[src/rtl/cluster_overflow_ctrl.sv]
// Cluster count overflow supervisor: threshold compare, stretched flag,
// event counting and per-window peak/average occupancy.
module cluster_overflow_ctrl #(
  parameter int CNT_WIDTH   = 11,
  parameter int WINDOW_LOG2 = 10,
  parameter int EVT_WIDTH   = 16
) (
  input  logic                 clock,
  input  logic                 reset_n,
  input  logic                 enable_i,
  input  logic                 clear_i,
  input  logic [CNT_WIDTH-1:0] thresh_i,
  input  logic [7:0]           hold_i,
  input  logic [CNT_WIDTH-1:0] cnt_i,
  output logic                 overflow_o,
  output logic [1:0]           state_o,
  output logic [EVT_WIDTH-1:0] evt_cnt_o,
  output logic [CNT_WIDTH-1:0] peak_o,
  output logic [CNT_WIDTH-1:0] avg_o,
  output logic                 window_done_o
);

  localparam int AW = CNT_WIDTH + WINDOW_LOG2;

  typedef enum logic [1:0] {
    IDLE     = 2'd0,
    ARMED    = 2'd1,
    OVERFLOW = 2'd2,
    HOLDOFF  = 2'd3
  } state_t;

  state_t                 state;
  logic [7:0]             hold_cnt;
  logic                   over;
  logic                   evt_inc;
  logic                   run;
  logic                   win_last;
  logic [AW-1:0]          acc;
  logic [AW-1:0]          sum;
  logic [CNT_WIDTH-1:0]   run_peak;
  logic [CNT_WIDTH-1:0]   peak_nxt;
  logic [WINDOW_LOG2-1:0] win_cnt;

  assign over     = cnt_i > thresh_i;
  assign evt_inc  = enable_i && (state == ARMED) && over;
  assign run      = enable_i && (state != IDLE);
  assign win_last = &win_cnt;
  assign sum      = acc + AW'(cnt_i);
  assign peak_nxt = (cnt_i > run_peak) ? cnt_i : run_peak;
  assign state_o  = state;

  always_ff @(posedge clock or negedge reset_n) begin
    if (!reset_n) begin
      state      <= IDLE;
      overflow_o <= 1'b0;
      hold_cnt   <= '0;
    end else if (!enable_i) begin
      state      <= IDLE;
      overflow_o <= 1'b0;
    end else begin
      unique case (state)
        IDLE: begin
          state      <= ARMED;
          overflow_o <= 1'b0;
        end
        ARMED: begin
          if (over) begin
            state      <= OVERFLOW;
            overflow_o <= 1'b1;
          end
        end
        OVERFLOW: begin
          if (!over) begin
            if (hold_i == 8'd0) begin
              state      <= ARMED;
              overflow_o <= 1'b0;
            end else begin
              state    <= HOLDOFF;
              hold_cnt <= hold_i;
            end
          end
        end
        HOLDOFF: begin
          if (over) begin
            state <= OVERFLOW;
          end else if (hold_cnt == 8'd1) begin
            state      <= ARMED;
            overflow_o <= 1'b0;
          end else begin
            hold_cnt <= hold_cnt - 8'd1;
          end
        end
      endcase
    end
  end

  always_ff @(posedge clock or negedge reset_n) begin
    if (!reset_n) begin
      evt_cnt_o <= '0;
    end else if (clear_i) begin
      evt_cnt_o <= '0;
    end else if (evt_inc && !(&evt_cnt_o)) begin
      evt_cnt_o <= evt_cnt_o + EVT_WIDTH'(1);
    end
  end

  // Leaving the supervised states drops the partial window silently.
  always_ff @(posedge clock or negedge reset_n) begin
    if (!reset_n) begin
      acc           <= '0;
      run_peak      <= '0;
      win_cnt       <= '0;
      peak_o        <= '0;
      avg_o         <= '0;
      window_done_o <= 1'b0;
    end else begin
      window_done_o <= 1'b0;
      if (clear_i) begin
        acc      <= '0;
        run_peak <= '0;
        win_cnt  <= '0;
        peak_o   <= '0;
        avg_o    <= '0;
      end else if (!run) begin
        acc      <= '0;
        run_peak <= '0;
        win_cnt  <= '0;
      end else if (win_last) begin
        peak_o        <= peak_nxt;
        avg_o         <= sum[AW-1:WINDOW_LOG2];
        window_done_o <= 1'b1;
        acc           <= '0;
        run_peak      <= '0;
        win_cnt       <= '0;
      end else begin
        acc      <= sum;
        run_peak <= peak_nxt;
        win_cnt  <= win_cnt + WINDOW_LOG2'(1);
      end
    end
  end

endmodule

[config.mk]
export PLATFORM = ihp-sg13g2
export DESIGN_NAME = cluster_overflow_ctrl
export DESIGN_NICKNAME = d
export VERILOG_FILES = /design/src/rtl/cluster_overflow_ctrl.sv
export SDC_FILE = /design/constraint.sdc
export NUM_CORES = 1
export LEC_CHECK = 0
export BUFFER_PORTS_ARGS = -buffer_cell sg13g2_buf_4
export CORE_ASPECT_RATIO = 0.75
export CORE_MARGIN = 30
export CORE_UTILIZATION = 45
export DETAILED_ROUTE_END_ITERATION = 10
export PLACE_DENSITY = 0.75
export REMOVE_ABC_BUFFERS = 1
export SLEW_MARGIN = 20
export SYNTH_ARGS = -nofsm -noshare
export SYNTH_HDL_FRONTEND = slang
export SYNTH_SLANG_ARGS = --single-unit
[constraint.sdc]
create_clock -name clock -period 2.15 [get_ports clock]
set_input_delay 0.645 -clock clock [delete_from_list [all_inputs] [get_ports clock]]
set_output_delay 0.645 -clock clock [all_outputs]
set_load 0.005 [all_outputs]
[ihp-sg13g2_excerpts/config.mk]
# Excerpt of ihp-sg13g2/config.mk
# The design's config.mk overrides what is set with ?=.
export DONT_USE_CELLS += \
sg13g2_lgcp_1 \
sg13g2_sighold \
sg13g2_slgcp_1 \
sg13g2_dfrbp_2
export CORE_MARGIN ?= 17.5
export PLACE_DENSITY ?= 0.65
export MIN_ROUTING_LAYER    ?= Metal2
export MAX_ROUTING_LAYER    ?= Metal5
[ihp-sg13g2_excerpts/tech.lef]
# Excerpt of ihp-sg13g2/lef/sg13g2_tech.lef
LAYER Metal2
  TYPE ROUTING ;
  DIRECTION VERTICAL ;
  PITCH 0.48 ;
  WIDTH 0.20 ;
END Metal2
LAYER Metal3
  TYPE ROUTING ;
  DIRECTION HORIZONTAL ;
  PITCH 0.42 ;
  WIDTH 0.20 ;
END Metal3
LAYER Metal4
  TYPE ROUTING ;
  DIRECTION VERTICAL ;
  PITCH 0.48 ;
  WIDTH 0.20 ;
END Metal4
LAYER Metal5
  TYPE ROUTING ;
  DIRECTION HORIZONTAL ;
  PITCH 0.42 ;
  WIDTH 0.20 ;
END Metal5
# Excerpt of ihp-sg13g2/lef/sg13g2_stdcell.lef
SITE CoreSite
  CLASS CORE ;
  SIZE 0.48 BY 3.78 ;
END CoreSite
[ihp-sg13g2_excerpts/setRC.tcl]
# Excerpt of ihp-sg13g2/setRC.tcl
# Resistance in kohm and capacitance in pF, per um of wire. Final timing uses extracted values instead.
set_layer_rc -layer Metal2 -resistance 2.53519E-03 -capacitance 1.69121E-04
set_layer_rc -layer Metal3 -resistance 1.54329E-03 -capacitance 1.82832E-04
set_layer_rc -layer Metal4 -resistance 6.31424E-04 -capacitance 1.66454E-04
set_layer_rc -layer Metal5 -resistance 6.84051E-04 -capacitance 8.57431E-05
set_wire_rc -signal -resistance 2.07259E-03 -capacitance 1.73072E-04
set_wire_rc -clock -resistance 2.48603E-03 -capacitance 1.44812E-04
[ihp-sg13g2_excerpts/cells.lib]
/* Parts of the Liberty data used for synthesis and timing (excerpt, values as in the source).
   Cells: for some kinds of gate, the type with the most total area after synthesis of run 1. It
   also covers part of the worst setup path after synthesis of run 1. Delay tables are given for
   some arcs of that path. The other tables are samples, cut to their first index points. Everything
   else is left out. */
/* ihp-sg13g2/lib/sg13g2_stdcell_typ_1p20V_25C.lib */
library (sg13g2_stdcell_typ_1p20V_25C) {
  delay_model : table_lookup;
  capacitive_load_unit (1,pf);
  leakage_power_unit : "1pW";
  time_unit : "1ns";
  voltage_unit : "1V";
  input_threshold_pct_fall : 50;
  input_threshold_pct_rise : 50;
  nom_temperature : 25;
  nom_voltage : 1.2;
  output_threshold_pct_fall : 50;
  output_threshold_pct_rise : 50;
  slew_lower_threshold_pct_fall : 20;
  slew_lower_threshold_pct_rise : 20;
  slew_upper_threshold_pct_fall : 80;
  slew_upper_threshold_pct_rise : 80;
  operating_conditions (sg13g2_stdcell_typ_1p20V_25C) {
    process : 1;
    temperature : 25;
    voltage : 1.2;
  }
  power_lut_template (POWER_7x7ds1) {
    variable_1 : input_transition_time;
    variable_2 : total_output_net_capacitance;
  }
  lu_table_template (TIMING_DELAY_7x7ds1) {
    variable_1 : input_net_transition;
    variable_2 : total_output_net_capacitance;
  }
  power_lut_template (passive_POWER_7x1ds1) {
    variable_1 : input_transition_time;
  }
  cell (sg13g2_a21oi_2) {
    area : 14.5152;
    pin (Y) {
      direction : "output";
      function : "!((A1*A2)+B1)";
      timing () {
        related_pin : "A2";
        timing_sense : negative_unate;
        timing_type : combinational;
        cell_fall (TIMING_DELAY_7x7ds1) {
          index_1 ("0.0186, 0.0966, 0.174, 0.3294, 0.6408, 1.263, 2.5074");
          index_2 ("0.001, 0.0468, 0.078, 0.1296, 0.216, 0.36, 0.6");
          values ( \
            "0.0407251, 0.137925, 0.202065, 0.307787, 0.48467, 0.778815, 1.269", \
            "0.0687005, 0.175312, 0.239961, 0.345859, 0.522582, 0.817359, 1.30722", \
            "0.0866366, 0.20758, 0.274904, 0.381935, 0.558917, 0.853367, 1.34405", \
            "0.11129, 0.26087, 0.336004, 0.449969, 0.630277, 0.925324, 1.41572", \
            "0.144108, 0.344108, 0.436008, 0.566609, 0.763178, 1.06845, 1.56157", \
            "0.187736, 0.467709, 0.587161, 0.751876, 0.984449, 1.32542, 1.84446", \
            "0.247789, 0.635837, 0.80511, 1.02643, 1.32488, 1.7403, 2.3329" \
          );
        }
      }
    }
    pin (A1) {
      direction : "input";
      capacitance : 0.00581304;
      rise_capacitance : 0.00575811;
      fall_capacitance : 0.00586796;
    }
    pin (A2) {
      direction : "input";
      capacitance : 0.00608028;
      rise_capacitance : 0.00617136;
      fall_capacitance : 0.0059892;
    }
    pin (B1) {
      direction : "input";
      capacitance : 0.00564011;
      rise_capacitance : 0.00578165;
      fall_capacitance : 0.00549856;
    }
  }
  cell (sg13g2_dfrbpq_1) {
    area : 48.9888;
    cell_leakage_power : 510.516;
    pin (Q) {
      direction : "output";
      function : "IQ";
    }
    pin (CLK) {
      direction : "input";
      capacitance : 0.00276968;
      rise_capacitance : 0.00296935;
      fall_capacitance : 0.00253673;
      internal_power () {
        rise_power (passive_POWER_7x1ds1) {
          index_1 ("0.0186, 0.0966, 0.174");
          values ( \
            "0.0110468, 0.0106605, 0.0106869" \
          );
        }
      }
    }
    pin (D) {
      direction : "input";
      capacitance : 0.00141962;
      rise_capacitance : 0.00140953;
      fall_capacitance : 0.00142972;
    }
    pin (RESET_B) {
      direction : "input";
      capacitance : 0.00508666;
      rise_capacitance : 0.00509659;
      fall_capacitance : 0.00507838;
    }
    ff (IQ,IQN) {
      clear : "RESET_B'";
      clocked_on : "CLK";
      next_state : "D";
    }
  }
  cell (sg13g2_nand3_1) {
    area : 9.072;
    cell_leakage_power : 87.1848;
    pin (Y) {
      direction : "output";
      function : "!(A*B*C)";
      internal_power () {
        related_pin : "C";
        rise_power (POWER_7x7ds1) {
          index_1 ("0.0186, 0.0966");
          index_2 ("0.001, 0.0234");
          values ( \
            "0.00232837, 0.00234017", \
            "0.00211818, 0.00223454" \
          );
        }
      }
    }
    pin (A) {
      direction : "input";
      capacitance : 0.00287977;
      rise_capacitance : 0.00291574;
      fall_capacitance : 0.0028438;
    }
    pin (B) {
      direction : "input";
      capacitance : 0.00300949;
      rise_capacitance : 0.00311491;
      fall_capacitance : 0.00290407;
    }
    pin (C) {
      direction : "input";
      capacitance : 0.00297917;
      rise_capacitance : 0.00310025;
      fall_capacitance : 0.00285809;
    }
  }
  cell (sg13g2_nor2b_2) {
    area : 12.7008;
    pin (Y) {
      direction : "output";
      function : "!(A+!B_N)";
      timing () {
        related_pin : "B_N";
        timing_sense : positive_unate;
        timing_type : combinational;
        cell_rise (TIMING_DELAY_7x7ds1) {
          index_1 ("0.0186, 0.0966, 0.174, 0.3294, 0.6408, 1.263, 2.5074");
          index_2 ("0.001, 0.0468, 0.078, 0.1296, 0.216, 0.36, 0.6");
          values ( \
            "0.0785573, 0.213982, 0.30378, 0.452294, 0.700361, 1.11411, 1.80351", \
            "0.116584, 0.252127, 0.34221, 0.490906, 0.739416, 1.15316, 1.84362", \
            "0.14183, 0.278166, 0.368214, 0.51686, 0.765546, 1.17908, 1.86885", \
            "0.178896, 0.316831, 0.406917, 0.555457, 0.803968, 1.21797, 1.90772", \
            "0.230183, 0.372619, 0.462722, 0.611102, 0.859727, 1.27363, 1.96328", \
            "0.299348, 0.451771, 0.541562, 0.690273, 0.938432, 1.35275, 2.04218", \
            "0.39223, 0.563752, 0.653312, 0.801278, 1.05065, 1.46385, 2.15312" \
          );
        }
      }
    }
    pin (A) {
      direction : "input";
      capacitance : 0.00567165;
      rise_capacitance : 0.00582798;
      fall_capacitance : 0.00551533;
    }
    pin (B_N) {
      direction : "input";
      capacitance : 0.00268047;
      rise_capacitance : 0.00272502;
      fall_capacitance : 0.00263592;
    }
  }
  cell (sg13g2_o21ai_1) {
    area : 9.072;
    cell_leakage_power : 126.64;
    pin (Y) {
      direction : "output";
      function : "!((A1+A2)*B1)";
    }
    pin (A1) {
      direction : "input";
      capacitance : 0.00337155;
      rise_capacitance : 0.00346418;
      fall_capacitance : 0.00327892;
    }
    pin (A2) {
      direction : "input";
      capacitance : 0.0033406;
      rise_capacitance : 0.00352754;
      fall_capacitance : 0.00315366;
    }
    pin (B1) {
      direction : "input";
      capacitance : 0.00320963;
      rise_capacitance : 0.00329962;
      fall_capacitance : 0.00311964;
    }
  }
}
After elaboration in Yosys (flattened, before gate mapping)
Index checks and enable logic that the tools add are counted.
{"block": "totals", "output_inout_bits": 42, "inputBits": 34, "word_cells": 88, "ff_bits": 92}
{"block": "classes", "n_reduce_logical": 18, "addsub": 4, "magnitude_cmp": 2, "eq_ne": 14, "muxes": 40}
{"op": "2-to-1 mux 11 bit", "n": 10}
{"op": "2-to-1 mux 21 bit", "n": 3}
{"op": "2-to-1 mux 16 bit", "n": 2}
{"op": "2-to-1 mux 8 bit", "n": 4}
{"op": "2-to-1 mux 10 bit", "n": 3}
{"op": "greater-than comparator 11 bit", "n": 2}
{"op": "adder 21 x 11 -> 21 bit", "n": 1}
{"op": "adder 16 x 1 -> 16 bit (second input constant)", "n": 1}
{"op": "case mux 8 bit (2 select lines)", "n": 1}
{"op": "AND reduction 16 bit", "n": 1}
{"op": "!= test 3 bit (second input constant)", "n": 5}
{"op": "2-to-1 mux 2 bit", "n": 6}
{"op": "adder 10 x 1 -> 10 bit (second input constant)", "n": 1}
{"op": "AND reduction 10 bit", "n": 1}
{"op": "nonzero test 2 bit", "n": 5}
{"op": "2-to-1 mux 1 bit", "n": 9}
{"op": "== test 8 x 1 -> 1 bit (second input constant)", "n": 1}
{"op": "logical NOT 8 bit", "n": 1}
{"op": "!= test 2 bit (second input constant)", "n": 4}
{"op": "case mux 2 bit (4 select lines)", "n": 1}
{"op": "subtractor 8 x 1 -> 8 bit (second input constant)", "n": 1}
{"op": "AND reduction 6 bit", "n": 1}
{"op": "AND reduction 5 bit", "n": 1}
{"op": "== test 2 bit (second input constant)", "n": 2}
{"op": "8 further kinds", "n": 11}

Depth between registers and ports, before layout
Gate-level depths: netlist of run 1.
{"block": "depth", "depth_word": 6, "ltp_mapped": 11, "depth_no_buf": 8}

Least setup slack after synthesis of run 1
No wires, ideal clock.
{"block": "synth_path", "path_kind": "input to register", "startpoint": "in cnt_i[9]", "endpoint": "reg evt_cnt_o[13]", "setup_slack_ns": 0.182, "t_arrival_ns": 1.847, "setup_ns": 0.122, "path_stages": 10, "required_ns": 2.028, "path_buffers": 3, "path_cell_list": "buf_8 > nor2b_2 > nor3_1 > or4_1 > buf_1 > a21oi_2 > a21oi_2 > buf_4 > nor4_1 > mux2_1"}
{"block": "synth_between", "elab_chain_cells": 4}
{"element": "from (decl)", "line": "14", "rtl": "input logic [CNT_WIDTH-1:0] cnt_i,"}
{"element": "greater-than comparator 11 bit", "line": "44", "rtl": "assign over = cnt_i > thresh_i;"}
{"element": "logical AND 1 bit", "line": "45", "rtl": "assign evt_inc = enable_i && (state == ARMED) && over;"}
{"element": "logical AND 1 bit", "line": "102", "rtl": "end else if (evt_inc && !(&evt_cnt_o)) begin"}
{"element": "nonzero test 2 bit (no source line)"}
{"element": "to (signal assigned)", "line": "103", "rtl": "evt_cnt_o <= evt_cnt_o + EVT_WIDTH'(1);"}
{"element": "to (decl)", "line": "17", "rtl": "output logic [EVT_WIDTH-1:0] evt_cnt_o,"}
Every way passes these cells.
A chain may end at the register's enable or synchronous reset.

Worst setup path in the final report of run 1
{"block": "layout_path", "startpoint": "in cnt_i[9]", "endpoint": "reg avg_o[9]"}
{"block": "layout_between", "elab_chain_cells": 4}
{"element": "adder 21 x 11 -> 21 bit", "line": "48", "rtl": "assign sum = acc + AW'(cnt_i);"}
{"element": "2-to-1 mux 11 bit", "line": "128", "rtl": "end else if (win_last) begin"}
{"element": "2-to-1 mux 11 bit", "line": "124", "rtl": "end else if (!run) begin"}
{"element": "2-to-1 mux 11 bit", "line": "118", "rtl": "if (clear_i) begin"}
{"element": "to (signal assigned)", "line": "130", "rtl": "avg_o <= sum[AW-1:WINDOW_LOG2];"}
{"element": "to (decl)", "line": "19", "rtl": "output logic [CNT_WIDTH-1:0] avg_o,"}
Every way passes these cells. The select of a mux whose other input is x is not followed.

Cells and area after synthesis of run 1, for the excerpt's cell types
{"cell": "dfrbpq_1", "n": 92, "area_um2": 4507.0}
{"cell": "nand3_1", "n": 58, "area_um2": 526.2}
{"cell": "o21ai_1", "n": 57, "area_um2": 517.1}
{"cell": "a21oi_2", "n": 4, "area_um2": 58.1}
{"cell": "nor2b_2", "n": 1, "area_um2": 12.7}
{"cell": "types not in the excerpt (31)", "n": 554, "area_um2": 5566.0}
{"cell": "all cells", "n": 766, "area_um2": 11187.1}

Worst setup path after synthesis of run 1, arc by arc
No wires, ideal clock.
{"block": "synth_launch", "path_kind": "input to register", "input_arrival_ns": 0.6450}
{"cell": "buf_8", "pins": "A -> X", "edge_in_out": "rise -> rise", "input_transition_ns": 0.0000, "output_load_pF": 0.0204, "cell_delay_ns": 0.0544, "out_arrival_ns": 0.6994}
{"cell": "nor2b_2", "pins": "B_N -> Y", "edge_in_out": "rise -> rise", "input_transition_ns": 0.0228, "output_load_pF": 0.0113, "cell_delay_ns": 0.1110, "out_arrival_ns": 0.8104}
{"cell": "nor3_1", "pins": "C -> Y", "edge_in_out": "rise -> fall", "input_transition_ns": 0.0649, "output_load_pF": 0.0026, "cell_delay_ns": 0.0423, "out_arrival_ns": 0.8527}
{"cell": "or4_1", "pins": "A -> X", "edge_in_out": "fall -> fall", "input_transition_ns": 0.0282, "output_load_pF": 0.0022, "cell_delay_ns": 0.1944, "out_arrival_ns": 1.0470}
{"cell": "buf_1", "pins": "A -> X", "edge_in_out": "fall -> fall", "input_transition_ns": 0.0397, "output_load_pF": 0.0171, "cell_delay_ns": 0.1015, "out_arrival_ns": 1.1485}
{"cell": "a21oi_2", "pins": "A2 -> Y", "edge_in_out": "fall -> rise", "input_transition_ns": 0.0616, "output_load_pF": 0.0183, "cell_delay_ns": 0.1182, "out_arrival_ns": 1.2667}
{"cell": "a21oi_2", "pins": "A2 -> Y", "edge_in_out": "rise -> fall", "input_transition_ns": 0.1076, "output_load_pF": 0.0186, "cell_delay_ns": 0.1129, "out_arrival_ns": 1.3796}
{"cell": "buf_4", "pins": "A -> X", "edge_in_out": "fall -> fall", "input_transition_ns": 0.0797, "output_load_pF": 0.0296, "cell_delay_ns": 0.1118, "out_arrival_ns": 1.4914}
{"cell": "nor4_1", "pins": "B -> Y", "edge_in_out": "fall -> rise", "input_transition_ns": 0.0389, "output_load_pF": 0.0051, "cell_delay_ns": 0.1664, "out_arrival_ns": 1.6578}
{"cell": "mux2_1", "pins": "S -> X", "edge_in_out": "rise -> fall", "input_transition_ns": 0.1536, "output_load_pF": 0.0014, "cell_delay_ns": 0.1889, "out_arrival_ns": 1.8467}
{"block": "synth_path_end", "t_arrival_ns": 1.8467, "required_ns": 2.0282, "setup_slack_ns": 0.1816}

==> impl_metrics.csv, run 1 <==
group,metric,value,unit
outcome,status,"complete, but fails checks",
outcome,violations,"fanout limit",
synthesis,yosys_warnings,1,
pwr,leakagePower,791.8,nW
worst_setup_path,r2r-start,"win_cnt[0]$_DFF_PN0_",
synthesis,synthFlopType,"dfrbpq_1",
clock_network,postCtsSetupRepairBufs,0,
clock_network,worstSkewPairLatency,290,ps
clock_network,htreeDepth,4,
worst_setup_path,cp_slowest_cell,"nand4_1",
detailed_routing,first_iter_violations,428,
pwr,ir_drop,6203,uV
floorplanning,start_util,45.31,%
grt,antenna_found_initial,0,
floorplanning,dieArea,47580,um^2
worst_setup_path,crit_cells,9,
sta,period_minus_slack,1834,ps
detailed_routing,wl,23.18,mm
clock_network,cts_tree,"done",
pwr,pwr-share-clk,36.2,%
pwr,p_int,3.726,mW
worst_setup_path,startpoint_type,"input port",
synthesis,synth_commonest_cells,"dfrbpq_1 (92), nor2_1 (63), nand3_1 (58)",
worst_setup_path,arrival,2000,ps
pwr,p_sw_share,18.61,%
synthesis,synth_top_cell_by_area,"dfrbpq_1",
floorplanning,fp.dieH,196.6,um
worst_setup_path,slowest_delay,230,ps
clock_network,cts_resized,0,
detailed_routing,final_antenna_net_count,0,
worst_setup_path,r2r-end,"avg_o[7]$_DFFE_PN0P_",
sta,layout_setup_ws,316.5,ps
pwr,power_density,348.8,nW/um^2
synthesis,synth_cell_types,36,
grt,grt_pass1_wl,37.02,mm
synthesis,yosysSeqAreaShare,40.29,%
clock_network,cts.sinks,92,
detailed_routing,wire_per_inst,26.05,um
pwr,power.total,4.579,mW
min_path,hold_class,"register to register",
sta,slew_viol_final,0,
worst_setup_path,worstSetupEndpointType,"register",
synthesis,syn-cell-area,11190,um^2
pwr,pwr-share-comb,9.1,%
placement,dp_hpwl,18.45,mm
pwr,p_sw,0.8520,mW
grt,grt_max_degree,17,
job,maxCapViolCount,0,
detailed_routing,vias,5692,
clock_network,cts_buffers,17,
synthesis,synth.top_cell.area_share,40.29,%
synthesis,yosysMostFrequentCell,"dfrbpq_1",
sta,fin_skew,6.185,ps
clock_network,cts_hold_buf,0,
cells_and_area,area_growth,17.34,%
sta,hold_violations,0,
clock_network,ctsLongestPathBuffers,2,
placement,dp_slack,45.15,ps
grt,overflow,0,
sta,fin_crit_sh,85.28,%
sta,fmax,545.4,MHz
placement,gp_congestion,0.4957,
clock_network,root_buffer,"buf_8",
floorplanning,rows,36,
worst_setup_path,cp_cell_sequence,"buf_4, xnor2_1, or3_1, nor4_2, a21o_2, nand4_1, buf_1, a21o_1, nand3_1",
cells_and_area,final_cell_area,13130,um^2
placement,io_buffers,75,
sta,fin_hold_ws,297.3,ps
sta,slew_headroom,82.26,%
cells_and_area,drive_gt1_share,12.58,%
worst_setup_path,ff2ff_path_depth,8,
detailed_routing,viasPerCell,6.396,
detailed_routing,drc,0,
worst_setup_path,worstSetupEndpoint,"avg_o[9]$_DFFE_PN0P_",
grt,grt_pass1_vias,5710,
cells_and_area,diodes,0,
floorplanning,dieWidth,242.1,um
synthesis,synth_area_leaders,"dfrbpq_1 (40%), nand3_1 (4.7%), o21ai_1 (4.6%), nor2_1 (4.1%), nand2_1 (3.2%)",
floorplanning,core_area,24690,um^2
sta,worst-slew-pin-transition,444.7,ps
worst_setup_path,rrSetupSlack,480,ps
sta,finalSetupViolCount,0,
worst_setup_path,worstPathRequired,2320,ps
synthesis,synth_seq_cells,92,
placement,place_area,12360,um^2
worst_setup_path,crit_fanout,8,
floorplanning,tap_cells,0,
worst_setup_path,worst-path-buf-inv,2,
synthesis,synth.avg_cell_area,14.61,um^2
worst_setup_path,crit_type,"input port to register",
sta,rsz0062_at_grt,"no",
floorplanning,io_pins,76,
clock_network,cts.clk_slew.worst_paths,30,ps
sta,drv_fanout,1,
worst_setup_path,cpLargestDelayFamily,"simple AND/OR/NAND/NOR gates",
worst_setup_path,cp-startpoint,"cnt_i[9]",
cells_and_area,final_nets,922,
synthesis,syn_inst,766,
pwr,pwr-share-seq,54.7,%
grt,grt_usage,6.485,%
detailed_routing,firstDrtPassIters,5,
## worst min path at each step
stage	depth (start not counted)	from	endpoint
detailed placement	2	peak_o[10]$_DFFE_PN0P_	peak_o[10]$_DFFE_PN0P_
CTS	2	peak_o[10]$_DFFE_PN0P_	peak_o[10]$_DFFE_PN0P_
floorplan	2	avg_o[0]$_DFFE_PN0P_	avg_o[0]$_DFFE_PN0P_
global placement	2	peak_o[10]$_DFFE_PN0P_	peak_o[10]$_DFFE_PN0P_
global route	2	peak_o[10]$_DFFE_PN0P_	peak_o[10]$_DFFE_PN0P_
finish	2	peak_o[10]$_DFFE_PN0P_	peak_o[10]$_DFFE_PN0P_
## sequential cells by signal (all words and copies together) (netlist names)
name and cells:
acc 21, avg_o 11, evt_cnt_o 16, hold_cnt 8
overflow_o 1, peak_o 11, run_peak 11, state_o 2
win_cnt 10, window_done_o 1
## per-stage QoR
| step | utilization [%] | std cells | setup TNS (ps) |
|---|---|---|---|
| floorplan | - | 701 | -5369 |
| global placement | 50.04 | 869 | 0 |
| detailed placement | 50.04 | 869 | 0 |
| CTS | 53.17 | 890 | 0 |
| global route | 53.17 | 890 | 0 |
| finish | 53.17 | 890 | 0 |
## cell type report
type                    count  area, um^2
clock buffers              17       749.3
inverters                  40       221.4
clock inverters             4       21.77
fillers                  1433       11560
multi-input cells         569        5817
flip-flops and latches     92        4507
repair buffers            168        1811
## logic make-up (layout without fill, tap and decap cells)
logic type | after synthesis | in the layout | share of synthesized area (%)
flip-flops | 92 | 92 | 40.29
buffers and inverters | 105 | 229 | 7.720
AO/OA/AOI/OAI | 135 | 135 | 12.42
multiplexers | 18 | 18 | 2.919
AND/OR/NAND/NOR | 383 | 383 | 32.37
XOR/XNOR | 33 | 33 | 4.282
## tightest hold or removal path: stages, from the launching register on
cell,delay (ps)
dfrbpq_1,190
nand2_1,40
o21ai_1,40
## power groups by stage
stage | clock [mW] | sequential, mW | combinational, mW
global route | 1.75 | 2.51 | 0.467
CTS | 1.68 | 2.50 | 0.419
global placement | 0 | 2.52 | 0.406
detailed placement | 0 | 2.52 | 0.415
finish | 1.66 | 2.50 | 0.418
floorplan | 0 | 2.51 | 0.229
## placed cells by master, fill, tap and decap left out
master,netlist,routed
a21o_1,16,16
a21o_2,1,1
a21oi_1,33,33
a21oi_2,4,4
a221oi_1,10,10
a22oi_1,14,14
and2_1,29,29
and3_1,5,5
and4_1,11,11
buf_1,43,84
buf_16,0,16
buf_2,8,5
buf_4,8,78
buf_8,6,2
dfrbpq_1,92,92
inv_1,38,42
inv_2,2,2
mux2_1,18,18
nand2_1,49,49
nand2_2,1,1
nand2b_1,21,21
nand3_1,58,58
nand3b_1,2,2
nand4_1,27,27
nor2_1,63,63
nor2b_1,32,32
nor2b_2,1,1
nor3_1,19,19
nor3_2,1,1
nor4_1,24,24
nor4_2,1,1
o21ai_1,57,57
or2_1,7,7
or3_1,15,15
or4_1,17,17
xnor2_1,22,22
xor2_1,11,11
## per-layer routing
| layer | vias to the layer above | routed length [um] | track usage [%] |
|---|---|---|---|
| Metal5 | - | 0 | 0 |
| Metal4 | 0 | 596 | 0.09970 |
| Metal3 | 109 | 10640 | 10.90 |
| Metal2 | 2583 | 11950 | 15.37 |
| Metal1 | 3000 | - | - |
Power figures use the tool's default switching activity.
==> run 2: changes to the inputs <==
--- a/config.mk
+++ b/config.mk
@@ -12,6 +12,7 @@
 export DETAILED_ROUTE_END_ITERATION = 10
 export PLACE_DENSITY = 0.75
 export REMOVE_ABC_BUFFERS = 1
+export SETUP_SLACK_MARGIN = 0.5
 export SLEW_MARGIN = 20
 export SYNTH_ARGS = -nofsm -noshare
 export SYNTH_HDL_FRONTEND = slang
==> impl_metrics.csv, run 2 (synthesis gave the netlist of run 1 again) <==
group,metric,value,unit
outcome,status,"complete, but fails checks",
outcome,violations,"fanout limit",
worst_setup_path,r2r-start,"win_cnt[0]$_DFF_PN0_",
placement,gp_congestion,0.4957,
grt,use_metal4,0.09970,%
clock_network,cts_hold_buf,0,
pwr,ir_drop,7274,uV
worst_setup_path,worst-path-buf-inv,2,
pwr,leakagePower,751.0,nW
worst_setup_path,cp_cell_sequence,"buf_16, xnor2_1, or3_1, nor4_2, a21o_2, buf_2, nand3_1, a21oi_1, mux2_1",
job,maxCapViolCount,0,
floorplanning,start_util,45.31,%
floorplanning,tap_cells,0,
detailed_routing,wl,24.92,mm
clock_network,worstSkewPairLatency,290,ps
grt,top_usage_layer,"Metal2",
sta,rsz0062_at_grt,"yes",
grt,grt_pass1_vias,5840,
detailed_routing,drc,0,
clock_network,cts.clk_slew.worst_paths,30,ps
worst_setup_path,cpLargestDelayFamily,"simple AND/OR/NAND/NOR gates",
clock_network,cts_tree,"done",
grt,grt_max_degree,17,
floorplanning,dieWidth,242.1,um
sta,slew_viol_final,0,
worst_setup_path,cp_slowest_cell,"a21o_2",
clock_network,cts.sinks,92,
min_path,min_from,"peak_o[10]$_DFFE_PN0P_",
placement,dp_hpwl,18.45,mm
clock_network,htreeDepth,4,
detailed_routing,viasPerCell,6.357,
worst_setup_path,worstSetupEndpointType,"register",
sta,drv_fanout,1,
detailed_routing,final_antenna_net_count,0,
clock_network,ctsLongestPathBuffers,2,
grt,grt_usage,6.711,%
cells_and_area,final_common_cell,"buf_1",
pwr,power_density,327.2,nW/um^2
cells_and_area,fin_util,57.89,%
cells_and_area,nFillCells,1324,
cells_and_area,final_cell_area,14290,um^2
cells_and_area,drive_gt1_share,19.96,%
grt,grtUsagemetal2,16.24,%
worst_setup_path,ff2ff_path_depth,9,
floorplanning,fp.dieH,196.6,um
pwr,power.total,4.677,mW
pwr,pwr-share-comb,11.0,%
clock_network,cts_buffers,17,
worst_setup_path,rrSetupSlack,530,ps
pwr,pwr-share-seq,53.5,%
sta,hold_violations,0,
worst_setup_path,worstPathRequired,2330,ps
pwr,p_sw_share,18.93,%
placement,place_area,12360,um^2
floorplanning,io_pins,76,
worst_setup_path,crit_fanout,8,
sta,fin_skew,6.403,ps
cells_and_area,diodes,0,
detailed_routing,wire_per_inst,26.45,um
sta,worst-slew-pin-transition,446.7,ps
worst_setup_path,slowest_delay,200,ps
min_path,hold_class,"register to register",
worst_setup_path,cp-startpoint,"cnt_i[9]",
sta,period_minus_slack,1722,ps
cells_and_area,top_regs,"acc x21, evt_cnt_o x16",
worst_setup_path,worstSetupEndpoint,"acc[18]$_DFF_PN0_",
grt,antenna_found_initial,0,
cells_and_area,final_nets,974,
worst_setup_path,arrival,1900,ps
cells_and_area,most-common-layout-cells,"buf_1 (98), dfrbpq_1 (92), buf_4 (68)",
worst_setup_path,startpoint_type,"input port",
worst_setup_path,crit_cells,9,
cells_and_area,area_growth,27.76,%
cells_and_area,top_register,"acc",
detailed_routing,vias,5988,
floorplanning,core_area,24690,um^2
sta,fin_crit_sh,80.08,%
grt,overflow,0,
sta,finalSetupViolCount,0,
clock_network,root_buffer,"buf_8",
worst_setup_path,crit_type,"input port to register",
sta,slew_headroom,82.18,%
pwr,p_int,3.791,mW
worst_setup_path,r2r-end,"peak_o[9]$_DFFE_PN0P_",
detailed_routing,first_iter_violations,407,
pwr,pwr-share-clk,35.5,%
pwr,p_sw,0.8854,mW
placement,io_buffers,75,
grt,grt_pass1_wl,38.26,mm
sta,fmax,580.8,MHz
floorplanning,rows,36,
cells_and_area,largest_reg_flops,21,
floorplanning,dieArea,47580,um^2
grt,grtUsagemetal3,11.02,%
detailed_routing,firstDrtPassIters,4,
## run 2: changes by cell type in the layout (fill, tap and decap cells not counted), moves of 14 or more
cell,previous run,this run
buf_2,5,26
nor4_2,1,15
buf_8,2,24
buf_1,84,98
nor4_1,24,10
## run 2: routing by layer
metal   routed length (um)  share of wire [%]
Metal2               13190                 53
Metal3               11030                 44
Metal4                 702                2.8
Metal5                   0                  0
## run 2: area by class of cell
type | count | area (um^2) | share of cell area (%)
Timing Repair Buffer | 220 | 2703 | 18.91
Multi-Input combinational cell | 569 | 6078 | 42.52
Clock inverter | 4 | 21.77 | 0.1523
Inverter | 40 | 234.1 | 1.637
Sequential cell | 92 | 4507 | 31.53
Clock buffer | 17 | 749.3 | 5.242
## run 2: worst min path at each step
stage	endpoint	slack, ps	cells after the start
floorplan	avg_o[0]$_DFFE_PN0P_	270	2
global placement	peak_o[10]$_DFFE_PN0P_	280	2
detailed placement	peak_o[10]$_DFFE_PN0P_	280	2
CTS	peak_o[10]$_DFFE_PN0P_	290	2
global route	peak_o[10]$_DFFE_PN0P_	320	2
finish	peak_o[10]$_DFFE_PN0P_	290	2
## run 2: repair_timing
item | CTS | global route
setup endpoints to repair | 55 | 66
setup buffers | 32 | 20
resized for setup | 53 | 62
pin swaps | 36 | 48
## run 2: power by group through the flow
| stage | clock network (mW) | logic [mW] | registers, mW |
|---|---|---|---|
| finish | 1.66 | 0.512 | 2.50 |
| global route | 1.75 | 0.562 | 2.51 |
| CTS | 1.68 | 0.461 | 2.50 |
| detailed placement | 0 | 0.415 | 2.52 |
| global placement | 0 | 0.406 | 2.52 |
| floorplan | 0 | 0.229 | 2.51 |
## run 2: through the flow
stage	setup slack, ps	hold slack [ps]	cells	TNS, ps
3_3_place_gp	116.1	278.3	869	0
5_1_grt	375.5	316.0	942	0
4_1_cts	470.3	294.5	922	0
3_5_place_dp	45.15	279.7	869	0
2_1_floorplan	-288.7	270.2	701	-5369
6_report	428.2	294.3	942	0
## run 2: tightest hold or removal path, delay by kind of cell (launching register included)
family,cells,cell delay (ps)
simple gates,1,40
compound gates,1,40
flops,1,180
==> run 3: changes to the inputs <==
==> constraint.sdc (replaced) <==
create_clock -name clock -period 1.7 [get_ports clock]
set_input_delay 0.51 -clock clock [delete_from_list [all_inputs] [get_ports clock]]
set_output_delay 0.51 -clock clock [all_outputs]
set_load 0.005 [all_outputs]
==> impl_metrics.csv, run 3 (synthesis gave the netlist of run 1 again) <==
group,metric,value,unit
outcome,status,"complete, but fails checks",
outcome,violations,"fanout limit",
clock_network,ctsLongestPathBuffers,2,
worst_setup_path,worstSetupEndpointType,"register",
sta,finalSetupViolCount,0,
clock_network,cts.sinks,92,
floorplanning,io_pins,76,
cells_and_area,nFillCells,1207,
sta,drv_fanout,1,
cells_and_area,diodes,0,
clock_network,htreeDepth,4,
floorplanning,core_area,24690,um^2
detailed_routing,drc,0,
placement,dp_hpwl,19.22,mm
worst_setup_path,slowest_delay,210,ps
floorplanning,start_util,45.31,%
detailed_routing,first_iter_violations,425,
grt,grt_pass1_wl,41.84,mm
grt,overflow,0,
sta,slew_headroom,86.33,%
cells_and_area,largest_reg_flops,21,
floorplanning,dieWidth,242.1,um
detailed_routing,vias,6548,
worst_setup_path,worstPathRequired,1880,ps
detailed_routing,wire_per_inst,26.25,um
sta,fmax,621.7,MHz
clock_network,root_buffer,"buf_8",
sta,fin_crit_sh,94.62,%
pwr,leakagePower,711.7,nW
placement,place_area,13020,um^2
cells_and_area,top_regs,"acc x21, evt_cnt_o x16",
worst_setup_path,worst-path-buf-inv,2,
job,maxCapViolCount,0,
min_path,hold_class,"register to register",
placement,io_buffers,75,
detailed_routing,firstDrtPassIters,5,
worst_setup_path,arrival,1790,ps
worst_setup_path,cpLargestDelayFamily,"simple AND/OR/NAND/NOR gates",
pwr,ir_drop,10430,uV
worst_setup_path,crit_fanout,8,
cells_and_area,final_cell_count_no_fill,1039,
grt,grt_max_degree,17,
cells_and_area,fin_util,62.56,%
worst_setup_path,cp_cell_sequence,"buf_16, xnor2_1, or3_1, nor4_2, a21o_2, buf_1, nand4_1, a21oi_1, mux2_1",
grt,antenna_found_initial,0,
cells_and_area,final_common_cell,"buf_1",
cells_and_area,drive_gt1_share,25.51,%
worst_setup_path,cp-startpoint,"cnt_i[8]",
sta,hold_violations,0,
pwr,power_density,389.9,nW/um^2
clock_network,worstSkewPairLatency,300,ps
floorplanning,dieArea,47580,um^2
clock_network,cts_buffers,17,
sta,rsz0062_at_grt,"yes",
clock_network,cts.clk_slew.worst_paths,30,ps
sta,slew_viol_final,0,
clock_network,cts_tree,"done",
floorplanning,tap_cells,0,
worst_setup_path,r2r-start,"acc[6]$_DFF_PN0_",
placement,dp.cells,942,
cells_and_area,top_register,"acc",
worst_setup_path,crit_type,"input port to register",
sta,worst-slew-pin-transition,342.6,ps
worst_setup_path,cp_slowest_cell,"nand4_1",
detailed_routing,wl,27.27,mm
worst_setup_path,startpoint_type,"input port",
floorplanning,rows,36,
cells_and_area,most-common-layout-cells,"buf_1 (160), dfrbpq_1 (72), buf_4 (68)",
detailed_routing,final_antenna_net_count,0,
placement,gp_congestion,0.4953,
detailed_routing,viasPerCell,6.302,
grt,grt_usage,7.389,%
floorplanning,fp.dieH,196.6,um
grt,grt_pass1_vias,6500,
cells_and_area,final_nets,1071,
sta,period_minus_slack,1608,ps
cells_and_area,final_cell_area,15450,um^2
sta,fin_skew,7.704,ps
sta,fin_hold_ws,289.8,ps
cells_and_area,area_growth,38.06,%
min_path,min_from,"peak_o[10]$_DFFE_PN0P_",
[run 3: cell types whose count changed in the layout (fill, tap and decap cells not counted), moves of 5 or more]
cell / before / now
buf_2: 26 / 49
dfrbpq_1: 92 / 72
a21oi_1: 21 / 15
nor3_2: 4 / 9
a21oi_2: 16 / 22
buf_8: 24 / 33
dfrbpq_2: 0 / 20
nor3_1: 16 / 11
buf_1: 98 / 160
[run 3: per-layer routing]
layer | vias to the layer above | track usage (%) | wire length [um] | part of all wire [%]
Metal3 | 234 | 11.91 | 11640 | 43
Metal2 | 3003 | 18.05 | 14230 | 52
Metal1 | 3311 | - | - | -
Metal4 | 0 | 0.2175 | 1403 | 5.1
Metal5 | - | 0 | 0 | 0
[run 3: cell type report]
cell class,instances,area (um^2),area share (%)
inverter,40,230.4,1.492
timing repair buffer,317,3710,24.02
sequential,92,4543,29.41
clock inverter,4,21.77,0.1410
clock buffer,17,749.3,4.851
multi-input combinational,569,6191,40.08
[run 3: metrics by stage]
stage / setup WS [ps] / TNS [ps] / total power [mW]
after detailed placement: -216.6 / -9793 / 3.768
final: 91.54 / 0 / 6.022
after global routing: 8.687 / 0 / 6.215
after floorplan: -603.7 / -12870 / 3.459
after global placement: -177.8 / -8609 / 3.753
after CTS: 178.6 / 0 / 5.978
[run 3: power breakdown]
group,switching (mW),internal [mW],total (mW)
logic,0.393,0.360,0.754
clock network,0.684,1.41,2.10
registers,0.0759,3.09,3.17
total,1.15,4.87,6.02
[run 3: worst paths after layout]
| kind | slack, ps | cells past startpoint | endpoint |
|---|---|---|---|
| max reg2reg | 130 | 8 | acc[20]$_DFF_PN0_ |
| min reg2reg | 290 | 2 | peak_o[10]$_DFFE_PN0P_ |
| min | 290 | 2 | peak_o[10]$_DFFE_PN0P_ |
| max | 90 | 9 | acc[20]$_DFF_PN0_ |
| max in group asynchronous | 820 | 3 | peak_o[1]$_DFFE_PN0P_ |
| min in group asynchronous | 430 | 1 | acc[8]$_DFF_PN0_ |
[run 3: worst min-delay path, stage by stage (launching register included)]
cell and delay, ps:
dfrbpq_1 180, nand2_1 40, o21ai_1 40
[run 3: timing repair]
item | CTS | global route
setup endpoints to repair | 88 | 86
cloned | 0 | 0
resized for setup | 105 | 59
hold buffers | 0 | 0
pin swaps | 86 | 71
setup buffers | 48 | 28
